==> src/rtl/camera_sensor_sim.sv <==
// camera_sensor_sim: MT9V034-style parallel sensor emulator (LINE_VALID,
// FRAME_VALID, 10-bit DATA_OUT) with programmable active area and blanking.
// Ports:
//   PIXCLK      in   pixel clock, rising edge
//   RST_N       in   asynchronous active-low reset
//   ENABLE      in   frames are generated while high
//   MODE[1:0]   in   pattern: 0 GRID, 1 RAMP, 2 LFSR, 3 FRAMENUM
//   LINE_VALID  out  high during active pixels
//   FRAME_VALID out  high from first pixel to end of last line's HBLANK
//   DATA_OUT    out  pixel value, 0 while LINE_VALID is low
//   FRAME_COUNT out  completed frames, wraps
//   BUSY        out  high from frame start through end of VBLANK
// Build option: define CAMSIM_LFSR_EN to enable the MODE=2 LFSR pattern;
// without it MODE=2 produces the GRID pattern.
module camera_sensor_sim #(
    parameter int WIDTH  = 2,
    parameter int HEIGHT = 3,
    parameter int HBLANK = 1,
    parameter int VBLANK = 4
) (
    input  logic        PIXCLK,
    input  logic        RST_N,
    input  logic        ENABLE,
    input  logic [1:0]  MODE,
    output logic        LINE_VALID,
    output logic        FRAME_VALID,
    output logic [9:0]  DATA_OUT,
    output logic [15:0] FRAME_COUNT,
    output logic        BUSY
);

    localparam int CW   = (WIDTH > 1) ? $clog2(WIDTH) : 1;
    localparam int LW   = (HEIGHT > 1) ? $clog2(HEIGHT) : 1;
    localparam int BMAX = (HBLANK > VBLANK) ? HBLANK : VBLANK;
    localparam int BW   = (BMAX > 1) ? $clog2(BMAX) : 1;

    localparam logic [CW-1:0] COL_LAST  = CW'(WIDTH - 1);
    localparam logic [LW-1:0] LINE_LAST = LW'(HEIGHT - 1);
    localparam logic [BW-1:0] H_LAST    = BW'(HBLANK - 1);
    localparam logic [BW-1:0] V_LAST    = BW'(VBLANK - 1);

    typedef enum logic [1:0] {
        IDLE,
        ACTIVE,
        HBL,
        VBL
    } state_t;

    state_t        state;
    logic [CW-1:0] col;
    logic [LW-1:0] line;
    logic [BW-1:0] blank;
    logic [1:0]    mode_q;
    logic [9:0]    ramp;
`ifdef CAMSIM_LFSR_EN
    logic [9:0]    lfsr;
    logic [9:0]    lfsr_n;
`endif

    // Coordinates and pattern state of the pixel emitted on the next edge,
    // whichever of start-of-frame / next-column / next-line that turns out
    // to be.  Only consumed on edges that actually emit a pixel.
    logic          start_now;
    logic          first;
    logic [1:0]    p_mode;
    logic [LW-1:0] p_line;
    logic [CW-1:0] p_col;
    logic [9:0]    ramp_n;
    logic [9:0]    grid;
    logic [9:0]    px;

    always_comb begin
        start_now = 1'b0;
        first     = 1'b0;
        p_mode    = mode_q;
        p_line    = line;
        p_col     = col + CW'(1);
        if (state == IDLE || state == VBL) begin
            // MODE is latched at frame start, so the first pixel uses it live
            first  = 1'b1;
            p_mode = MODE;
            p_line = '0;
            p_col  = '0;
            if (ENABLE && (state == IDLE || blank == V_LAST)) begin
                start_now = 1'b1;
            end
        end else if (state == HBL) begin
            p_line = line + LW'(1);
            p_col  = '0;
        end

        ramp_n = first ? 10'd0 : ramp + 10'd1;
`ifdef CAMSIM_LFSR_EN
        lfsr_n = first ? 10'h001 : {lfsr[8:0], lfsr[9] ^ lfsr[6]};
`endif
        grid = (10'(p_line) + 10'd1) * 10'd10 + 10'(p_col) + 10'd1;

        case (p_mode)
            2'd1:    px = ramp_n;
`ifdef CAMSIM_LFSR_EN
            2'd2:    px = lfsr_n;
`endif
            2'd3:    px = FRAME_COUNT[9:0];
            default: px = grid;
        endcase
    end

    always_ff @(posedge PIXCLK or negedge RST_N) begin
        if (!RST_N) begin
            state       <= IDLE;
            col         <= '0;
            line        <= '0;
            blank       <= '0;
            mode_q      <= 2'd0;
            ramp        <= 10'd0;
`ifdef CAMSIM_LFSR_EN
            lfsr        <= 10'd0;
`endif
            LINE_VALID  <= 1'b0;
            FRAME_VALID <= 1'b0;
            DATA_OUT    <= 10'd0;
            FRAME_COUNT <= 16'd0;
            BUSY        <= 1'b0;
        end else if (start_now) begin
            state       <= ACTIVE;
            col         <= '0;
            line        <= '0;
            blank       <= '0;
            mode_q      <= MODE;
            ramp        <= ramp_n;
`ifdef CAMSIM_LFSR_EN
            lfsr        <= lfsr_n;
`endif
            LINE_VALID  <= 1'b1;
            FRAME_VALID <= 1'b1;
            DATA_OUT    <= px;
            BUSY        <= 1'b1;
        end else begin
            case (state)
                IDLE: begin
                    BUSY <= 1'b0;
                end
                ACTIVE: begin
                    if (col == COL_LAST) begin
                        state      <= HBL;
                        blank      <= '0;
                        LINE_VALID <= 1'b0;
                        DATA_OUT   <= 10'd0;
                    end else begin
                        col      <= p_col;
                        ramp     <= ramp_n;
`ifdef CAMSIM_LFSR_EN
                        lfsr     <= lfsr_n;
`endif
                        DATA_OUT <= px;
                    end
                end
                HBL: begin
                    if (blank != H_LAST) begin
                        blank <= blank + BW'(1);
                    end else if (line != LINE_LAST) begin
                        state      <= ACTIVE;
                        line       <= p_line;
                        col        <= '0;
                        ramp       <= ramp_n;
`ifdef CAMSIM_LFSR_EN
                        lfsr       <= lfsr_n;
`endif
                        LINE_VALID <= 1'b1;
                        DATA_OUT   <= px;
                    end else begin
                        // frame is complete once the last HBLANK ends
                        state       <= VBL;
                        blank       <= '0;
                        FRAME_VALID <= 1'b0;
                        FRAME_COUNT <= FRAME_COUNT + 16'd1;
                    end
                end
                VBL: begin
                    if (blank != V_LAST) begin
                        blank <= blank + BW'(1);
                    end else begin
                        // ENABLE high here was taken by start_now
                        state <= IDLE;
                        blank <= '0;
                        BUSY  <= 1'b0;
                    end
                end
                default: begin
                    state <= IDLE;
                end
            endcase
        end
    end

endmodule

==> config.mk <==
export PLATFORM = ihp-sg13g2
export DESIGN_NAME = camera_sensor_sim
export DESIGN_NICKNAME = d
export VERILOG_FILES = /design/src/rtl/camera_sensor_sim.sv
export SDC_FILE = /design/constraint.sdc
export NUM_CORES = 1
export LEC_CHECK = 0
export ABC_AREA = 1
export BUFFER_PORTS_ARGS = -buffer_cell sg13g2_buf_2
export CAP_MARGIN = 20
export CORE_MARGIN = 20
export CORE_UTILIZATION = 55
export CTS_CLUSTER_SIZE = 4
export DETAILED_ROUTE_END_ITERATION = 7
export PLACE_DENSITY = 0.83
export SYNTH_ARGS = -nofsm -noshare
export SYNTH_HDL_FRONTEND = slang
export SYNTH_SLANG_ARGS = --single-unit
==> constraint.sdc <==
create_clock -name PIXCLK -period 3.5 [get_ports PIXCLK]
set_clock_uncertainty 0.05 [all_clocks]
set_input_delay 0.7 -clock PIXCLK [delete_from_list [all_inputs] [get_ports PIXCLK]]
set_output_delay 0.7 -clock PIXCLK [all_outputs]
set_load 0.05 [all_outputs]
==> ihp-sg13g2_excerpts/config.mk <==
# Excerpt of ihp-sg13g2/config.mk
# A value set with ?= is a default, which the design's own settings replace.
export DONT_USE_CELLS += \
sg13g2_lgcp_1 \
sg13g2_sighold \
sg13g2_slgcp_1 \
sg13g2_dfrbp_2
export MIN_ROUTING_LAYER    ?= Metal2
export MAX_ROUTING_LAYER    ?= Metal5
==> ihp-sg13g2_excerpts/tech.lef <==
# Excerpt of ihp-sg13g2/lef/sg13g2_tech.lef
LAYER Metal2
  TYPE ROUTING ;
  DIRECTION VERTICAL ;
  PITCH 0.48 ;
  WIDTH 0.20 ;
END Metal2
LAYER Metal3
  TYPE ROUTING ;
  DIRECTION HORIZONTAL ;
  PITCH 0.42 ;
  WIDTH 0.20 ;
END Metal3
LAYER Metal4
  TYPE ROUTING ;
  DIRECTION VERTICAL ;
  PITCH 0.48 ;
  WIDTH 0.20 ;
END Metal4
LAYER Metal5
  TYPE ROUTING ;
  DIRECTION HORIZONTAL ;
  PITCH 0.42 ;
  WIDTH 0.20 ;
END Metal5
# Excerpt of ihp-sg13g2/lef/sg13g2_stdcell.lef
SITE CoreSite
  CLASS CORE ;
  SIZE 0.48 BY 3.78 ;
END CoreSite
==> ihp-sg13g2_excerpts/setRC.tcl <==
# Excerpt of ihp-sg13g2/setRC.tcl
# kohm/um and pF/um, for estimates until the routed wires are extracted.
set_layer_rc -layer Metal2 -resistance 2.53519E-03 -capacitance 1.69121E-04
set_layer_rc -layer Metal3 -resistance 1.54329E-03 -capacitance 1.82832E-04
set_layer_rc -layer Metal4 -resistance 6.31424E-04 -capacitance 1.66454E-04
set_layer_rc -layer Metal5 -resistance 6.84051E-04 -capacitance 8.57431E-05
set_wire_rc -signal -resistance 2.07259E-03 -capacitance 1.73072E-04
set_wire_rc -clock -resistance 2.48603E-03 -capacitance 1.44812E-04
==> ihp-sg13g2_excerpts/cells.lib <==
/* Excerpt of the cell library that the flow read, with its values unchanged. Cells: for some kinds
   of gate, the type with the most total area after synthesis. Some cells of the worst setup path
   after synthesis are included. Delay tables are given for some arcs of that path, cut to the rows
   and columns near its slews and loads. Where several tables fit an arc's edges, the slowest sets
   its delay; tables that set no delay on this path are left out. The other tables are samples, cut
   to their first index points. Everything else is left out. */
/* ihp-sg13g2/lib/sg13g2_stdcell_typ_1p20V_25C.lib */
library (sg13g2_stdcell_typ_1p20V_25C) {
  delay_model : table_lookup;
  capacitive_load_unit (1,pf);
  leakage_power_unit : "1pW";
  time_unit : "1ns";
  voltage_unit : "1V";
  input_threshold_pct_fall : 50;
  input_threshold_pct_rise : 50;
  nom_temperature : 25;
  nom_voltage : 1.2;
  output_threshold_pct_fall : 50;
  output_threshold_pct_rise : 50;
  slew_lower_threshold_pct_fall : 20;
  slew_lower_threshold_pct_rise : 20;
  slew_upper_threshold_pct_fall : 80;
  slew_upper_threshold_pct_rise : 80;
  operating_conditions (sg13g2_stdcell_typ_1p20V_25C) {
    process : 1;
    temperature : 25;
    voltage : 1.2;
  }
  lu_table_template (TIMING_DELAY_7x7ds1) {
    variable_1 : input_net_transition;
    variable_2 : total_output_net_capacitance;
  }
  power_lut_template (passive_POWER_7x1ds1) {
    variable_1 : input_transition_time;
  }
  cell (sg13g2_a21oi_1) {
    area : 9.072;
    pin (Y) {
      direction : "output";
      function : "!((A1*A2)+B1)";
      timing () {
        related_pin : "B1";
        timing_sense : negative_unate;
        timing_type : combinational;
        when : "(A1 * !A2)";
        cell_rise (TIMING_DELAY_7x7ds1) {
          index_1 ("0.0186, 0.0966, 0.174");
          index_2 ("0.001, 0.0234, 0.039");
          values ( \
            "0.0442518, 0.177882, 0.26846", \
            "0.0714742, 0.213119, 0.303945", \
            "0.0880628, 0.246723, 0.338496" \
          );
        }
      }
    }
    pin (A1) {
      direction : "input";
      capacitance : 0.00301392;
    }
    pin (A2) {
      direction : "input";
      capacitance : 0.00304949;
    }
    pin (B1) {
      direction : "input";
      capacitance : 0.00287829;
    }
  }
  cell (sg13g2_buf_1) {
    area : 7.2576;
    pin (X) {
      direction : "output";
      function : "A";
      timing () {
        related_pin : "A";
        timing_sense : positive_unate;
        timing_type : combinational;
        cell_rise (TIMING_DELAY_7x7ds1) {
          index_1 ("0.0186, 0.0966, 0.174, 0.3294");
          index_2 ("0.0234, 0.039, 0.0648");
          values ( \
            "0.115315, 0.158891, 0.230819", \
            "0.149228, 0.192875, 0.26469", \
            "0.170779, 0.214343, 0.286279", \
            "0.202704, 0.246186, 0.317797" \
          );
        }
      }
    }
    pin (A) {
      direction : "input";
      capacitance : 0.00226339;
    }
  }
  cell (sg13g2_dfrbpq_1) {
    area : 48.9888;
    cell_leakage_power : 510.516;
    pin (Q) {
      direction : "output";
      function : "IQ";
    }
    pin (CLK) {
      direction : "input";
      capacitance : 0.00276968;
      internal_power () {
        rise_power (passive_POWER_7x1ds1) {
          index_1 ("0.0186, 0.0966");
          values ( \
            "0.0110468, 0.0106605" \
          );
        }
      }
    }
    pin (D) {
      direction : "input";
      capacitance : 0.00141962;
    }
    pin (RESET_B) {
      direction : "input";
      capacitance : 0.00508666;
    }
    ff (IQ,IQN) {
      clear : "RESET_B'";
      clocked_on : "CLK";
      next_state : "D";
    }
  }
  cell (sg13g2_inv_1) {
    area : 5.4432;
    pin (Y) {
      direction : "output";
      function : "!(A)";
      timing () {
        related_pin : "A";
        timing_sense : negative_unate;
        timing_type : combinational;
        cell_fall (TIMING_DELAY_7x7ds1) {
          index_1 ("0.0186, 0.0966, 0.174");
          index_2 ("0.001, 0.0234");
          values ( \
            "0.0198838, 0.0721482", \
            "0.0396842, 0.11785", \
            "0.0504068, 0.151895" \
          );
        }
      }
    }
    pin (A) {
      direction : "input";
      capacitance : 0.00286745;
    }
  }
  cell (sg13g2_nand2_1) {
    area : 7.2576;
    cell_leakage_power : 81.2456;
    pin (Y) {
      direction : "output";
      function : "!(A*B)";
      timing () {
        related_pin : "A";
        timing_sense : negative_unate;
        timing_type : combinational;
        cell_rise (TIMING_DELAY_7x7ds1) {
          index_1 ("0.0186, 0.0966");
          index_2 ("0.001, 0.0234, 0.039");
          values ( \
            "0.022718, 0.0868603, 0.130096", \
            "0.0437056, 0.129513, 0.174291" \
          );
        }
      }
    }
    pin (A) {
      direction : "input";
      capacitance : 0.00288593;
    }
    pin (B) {
      direction : "input";
      capacitance : 0.00297812;
    }
  }
  cell (sg13g2_nor2_1) {
    area : 7.2576;
    cell_leakage_power : 82.9235;
    pin (Y) {
      direction : "output";
      function : "!(A+B)";
    }
    pin (A) {
      direction : "input";
      capacitance : 0.00304068;
    }
    pin (B) {
      direction : "input";
      capacitance : 0.00291906;
    }
  }
  cell (sg13g2_o21ai_1) {
    area : 9.072;
    cell_leakage_power : 126.64;
    pin (Y) {
      direction : "output";
      function : "!((A1+A2)*B1)";
      timing () {
        related_pin : "B1";
        timing_sense : negative_unate;
        timing_type : combinational;
        when : "(!A1 * A2)";
        cell_rise (TIMING_DELAY_7x7ds1) {
          index_1 ("0.0186, 0.0966");
          index_2 ("0.001, 0.0234");
          values ( \
            "0.0262113, 0.103863", \
            "0.049992, 0.147256" \
          );
        }
      }
    }
    pin (A1) {
      direction : "input";
      capacitance : 0.00337155;
    }
    pin (A2) {
      direction : "input";
      capacitance : 0.0033406;
    }
    pin (B1) {
      direction : "input";
      capacitance : 0.00320963;
    }
  }
}
# Use of the excerpt's cells after synthesis
[synth_cells_by_type]
columns = ["cell", "count", "total_area_um2"]
rows = [
  ["dfrbpq_1", 48, 2351.5],
  ["nand2_1", 47, 341.1],
  ["nor2_1", 35, 254.0],
  ["o21ai_1", 27, 244.9],
  ["inv_1", 39, 212.3],
  ["a21oi_1", 15, 136.1],
  ["buf_1", 4, 29.0],
  ["other types (15)", 70, 830.8],
  ["total", 285, 4399.7],
]

# Cell delays on the worst setup path before layout
# OpenSTA, ideal clock, no wires.
[synth_path_start]
path_kind = "input to register"
input_arrival_ns = 0.7000
[synth_path_arcs]
columns = ["cell", "arc", "edges", "in_slew_ns", "fanout", "load_cap_pF", "arc_delay_ns", "t_out_ns"]
rows = [
  ["inv_1", "A->Y", "rise->fall", 0.0000, 2, 0.0058, 0.0251, 0.7251],
  ["a21oi_1", "B1->Y", "fall->rise", 0.0209, 1, 0.0029, 0.0565, 0.7817],
  ["inv_1", "A->Y", "rise->fall", 0.0543, 2, 0.0057, 0.0424, 0.8240],
  ["nand2_1", "A->Y", "fall->rise", 0.0306, 1, 0.0029, 0.0317, 0.8558],
  ["nand2_1", "A->Y", "rise->fall", 0.0453, 3, 0.0079, 0.0688, 0.9246],
  ["a21oi_1", "B1->Y", "fall->rise", 0.0605, 2, 0.0052, 0.0848, 1.0094],
  ["buf_1", "A->X", "rise->rise", 0.0761, 10, 0.0360, 0.1754, 1.1848],
  ["buf_1", "A->X", "rise->rise", 0.1545, 10, 0.0322, 0.1900, 1.3749],
  ["nand2_1", "A->Y", "rise->fall", 0.1400, 1, 0.0031, 0.0720, 1.4469],
  ["o21ai_1", "B1->Y", "fall->rise", 0.0521, 1, 0.0014, 0.0380, 1.4849],
]
[synth_path_end]
arrival_ns = 1.4849
required_time_ns = 3.3201
setup_slack_ns = 1.8352

==> results.cfg <==
[run_status]
status = finished, final reports clean

[die]
start_util = 0.593
fp.coreArea_mm2 = 0.00742
die_area_mm2 = 0.0168
fp.dieH_um = 129
io_pins = 34
tap_cells = 0
die_w_um = 129
rows = 22

[global_route]
grt_usage = 0.0671
overflow = 0
grt_pass1_wl_um = 12300
grt_max_degree = 9
grt_pass1_vias = 2022
antenna_found_initial = 0

[cts]
cts_sinks = 48
postCtsHoldBufs = 0
h-tree-depth = 3
cts_tree = built
cts_setup_buffers = 0
ctsResizeCount = 0
cts_buffers = 9
cts_root_buf = buf_4
clock_path_buffers = 2
path_clk_slew_ns = 0.05
clk_latency_ns = 0.23

[logic_synthesis]
yosysUniqueCellTypes = 22
synth_area_leaders = dfrbpq_1 53%, nand2_1 7.8%, nor2_1 5.8%, o21ai_1 5.6%, inv_1 4.8%
synth_seq_area_share = 0.534
synthCells = 285
synth_top_cell_area_share = 0.534
synth_area_mm2 = 0.00440
synth.most_common_cell = dfrbpq_1
ys_seq_elements = 48
avgSynthCellArea_um2 = 15.4
ys.flop_type = dfrbpq_1
yosys_warnings = 1
yosys.area.top_type = dfrbpq_1
synth_common_cells = 48 x dfrbpq_1, 47 x nand2_1, 39 x inv_1, 35 x nor2_1, 27 x o21ai_1
synth_fp_nets = 290

[setup_path]
slowest_stage = a21oi_1
cp-end-kind = flip-flop
worstPathMaxFanout = 8
worstPathCellList = buf_2 -> inv_1 -> a21oi_1 -> inv_1 -> nand2_1 -> nand2_1 -> a21oi_1 -> buf_1 -> buf_1 -> nand3_1 -> o21ai_1
worstSetupStartpoint = ENABLE
crit_end = ramp[9]$_DFFE_PN0P_
cp.arrival_ns = 1.95
slowest_delay_ns = 0.25
reg2reg_slack_ns = 1.76
cp-start-kind = input port
r2r-end = ramp[9]$_DFFE_PN0P_
rr_startpoint = state[1]$_DFFE_PN0P_
r2r_cells = 11
required_ns = 3.54
critPathKind = in2reg

[timing]
fin_crit_ns = 1.90
setup_viol = 0
relSlewSlack = 0.891
slew_viol_final = 0
hold_viol_final = 0
fin_crit_sh = 0.543
fmax_mhz = 526
grt_setup_unrepaired = false
finalSetupTns_ns = 0
worst_pin_slew_ns = 0.273
drv_fanout = 0

[pwr]
power_leakage_nw = 182
p_total_mw = 1.91
power.density_mw_per_mm2 = 391
irDropWorstVdd_mv = 4.03

[worst_hold_path]
hold_class = reg2reg

[routing]
viasPerCell = 5.89
drt_iter0_drc = 72
wl_per_cell_um = 23.0
routed_wl_um = 7700
num_vias = 1974
drc = 0
drt_pass1_iterations = 4
ant_nets = 0

[finish]
antennaDiodeCount = 0
drive_gt1_frac = 0.164
nNetsFinal = 342
synthToLayoutAreaGrowth_pct = 11.1

[place]
portBuffers = 33
hpwlAfterDp_um = 6070
gp_congestion = 0.494

[flow_run]
cap_violations = 0
how the worst min path moves through the flow:
stage                                startpoint                          end  cells after the start
floorplan                       col$_DFFE_PN0P_              col$_DFFE_PN0P_                      2
global placement    FRAME_COUNT[15]$_DFFE_PN0P_  FRAME_COUNT[15]$_DFFE_PN0P_                      1
detailed placement  FRAME_COUNT[15]$_DFFE_PN0P_  FRAME_COUNT[15]$_DFFE_PN0P_                      1
CTS                 FRAME_COUNT[15]$_DFFE_PN0P_  FRAME_COUNT[15]$_DFFE_PN0P_                      1
global route        FRAME_COUNT[15]$_DFFE_PN0P_  FRAME_COUNT[15]$_DFFE_PN0P_                      1
finish              FRAME_COUNT[15]$_DFFE_PN0P_  FRAME_COUNT[15]$_DFFE_PN0P_                      1
state kept, by name, indices dropped and copies added, names as in the netlist:
| name | cells |
|---|---|
| line | 2 |
| state | 2 |
| ramp | 10 |
| FRAME_COUNT | 16 |
| blank | 2 |
| FRAME_VALID | 1 |
| LINE_VALID | 1 |
| BUSY | 1 |
| col | 1 |
| mode_q | 2 |
| DATA_OUT | 10 |
layer usage:
| layer | up-vias | track usage | routed length [µm] |
|---|---|---|---|
| Metal1 | 1060 | - | - |
| Metal2 | 873 | 0.173 | 4120 |
| Metal4 | 0 | 0.00144 | 258 |
| Metal3 | 41 | 0.103 | 3320 |
| Metal5 | - | 0 | 0 |
layout by cell type (no fill, tap or decap):
master and count:
buf_2 33, buf_1 12, mux2_1 3, nor2b_1 5, inv_1 39, nor2_1 35, a22oi_1 5, nand3_1 9
nor2_2 6, xnor2_1 12, nand2_2 3, nor3_2 3, dfrbpq_1 48, buf_4 9, nand3b_1 1, o21ai_1 27
nand2_1 47, nand4_1 2, a221oi_1 2, inv_4 1, a21oi_1 15, a21o_1 4, nor3_1 10, xor2_1 4
cell families after synthesis:
kind of cell / share of synthesized area
xor+xnor: 0.0528
compound gates: 0.117
buf+inv: 0.0573
flops: 0.534
mux: 0.0124
simple gates: 0.226
critical path: cells and delay by family:
family	cells	cell delay, ns
buffers and inverters	5	0.57
AOI/OAI and AO/OA	3	0.37
and+or+nand+nor	3	0.30
metrics by stage:
step / hold WS [ns] / cells / area [µm²] / setup slack, ns / utilization
5_1_grt: 0.248 / 335 / 4890 / 1.51 / 0.658
3_3_place_gp: 0.218 / 326 / 4760 / 1.45 / 0.641
6_report: 0.231 / 335 / 4890 / 1.60 / 0.658
2_1_floorplan: 0.228 / 285 / 4400 / 1.84 / -
4_1_cts: 0.235 / 335 / 4890 / 1.64 / 0.658
3_5_place_dp: 0.222 / 326 / 4760 / 1.39 / 0.641
cell type report:
cell class              count  area, µm²
clock buffers               9        131
multi-input cells         193       1800
flip-flops and latches     48       2350
repair buffers             45        386
inverters                  40        223
fillers                   374       2540
where the power goes:
| group | internal (mW) | total (mW) | switching [mW] |
|---|---|---|---|
| registers | 0.940 | 1.01 | 0.0720 |
| logic | 0.217 | 0.695 | 0.478 |
| clock network | 0.0945 | 0.203 | 0.109 |
| total | 1.25 | 1.91 | 0.659 |
(Power assumes the default switching activity.)
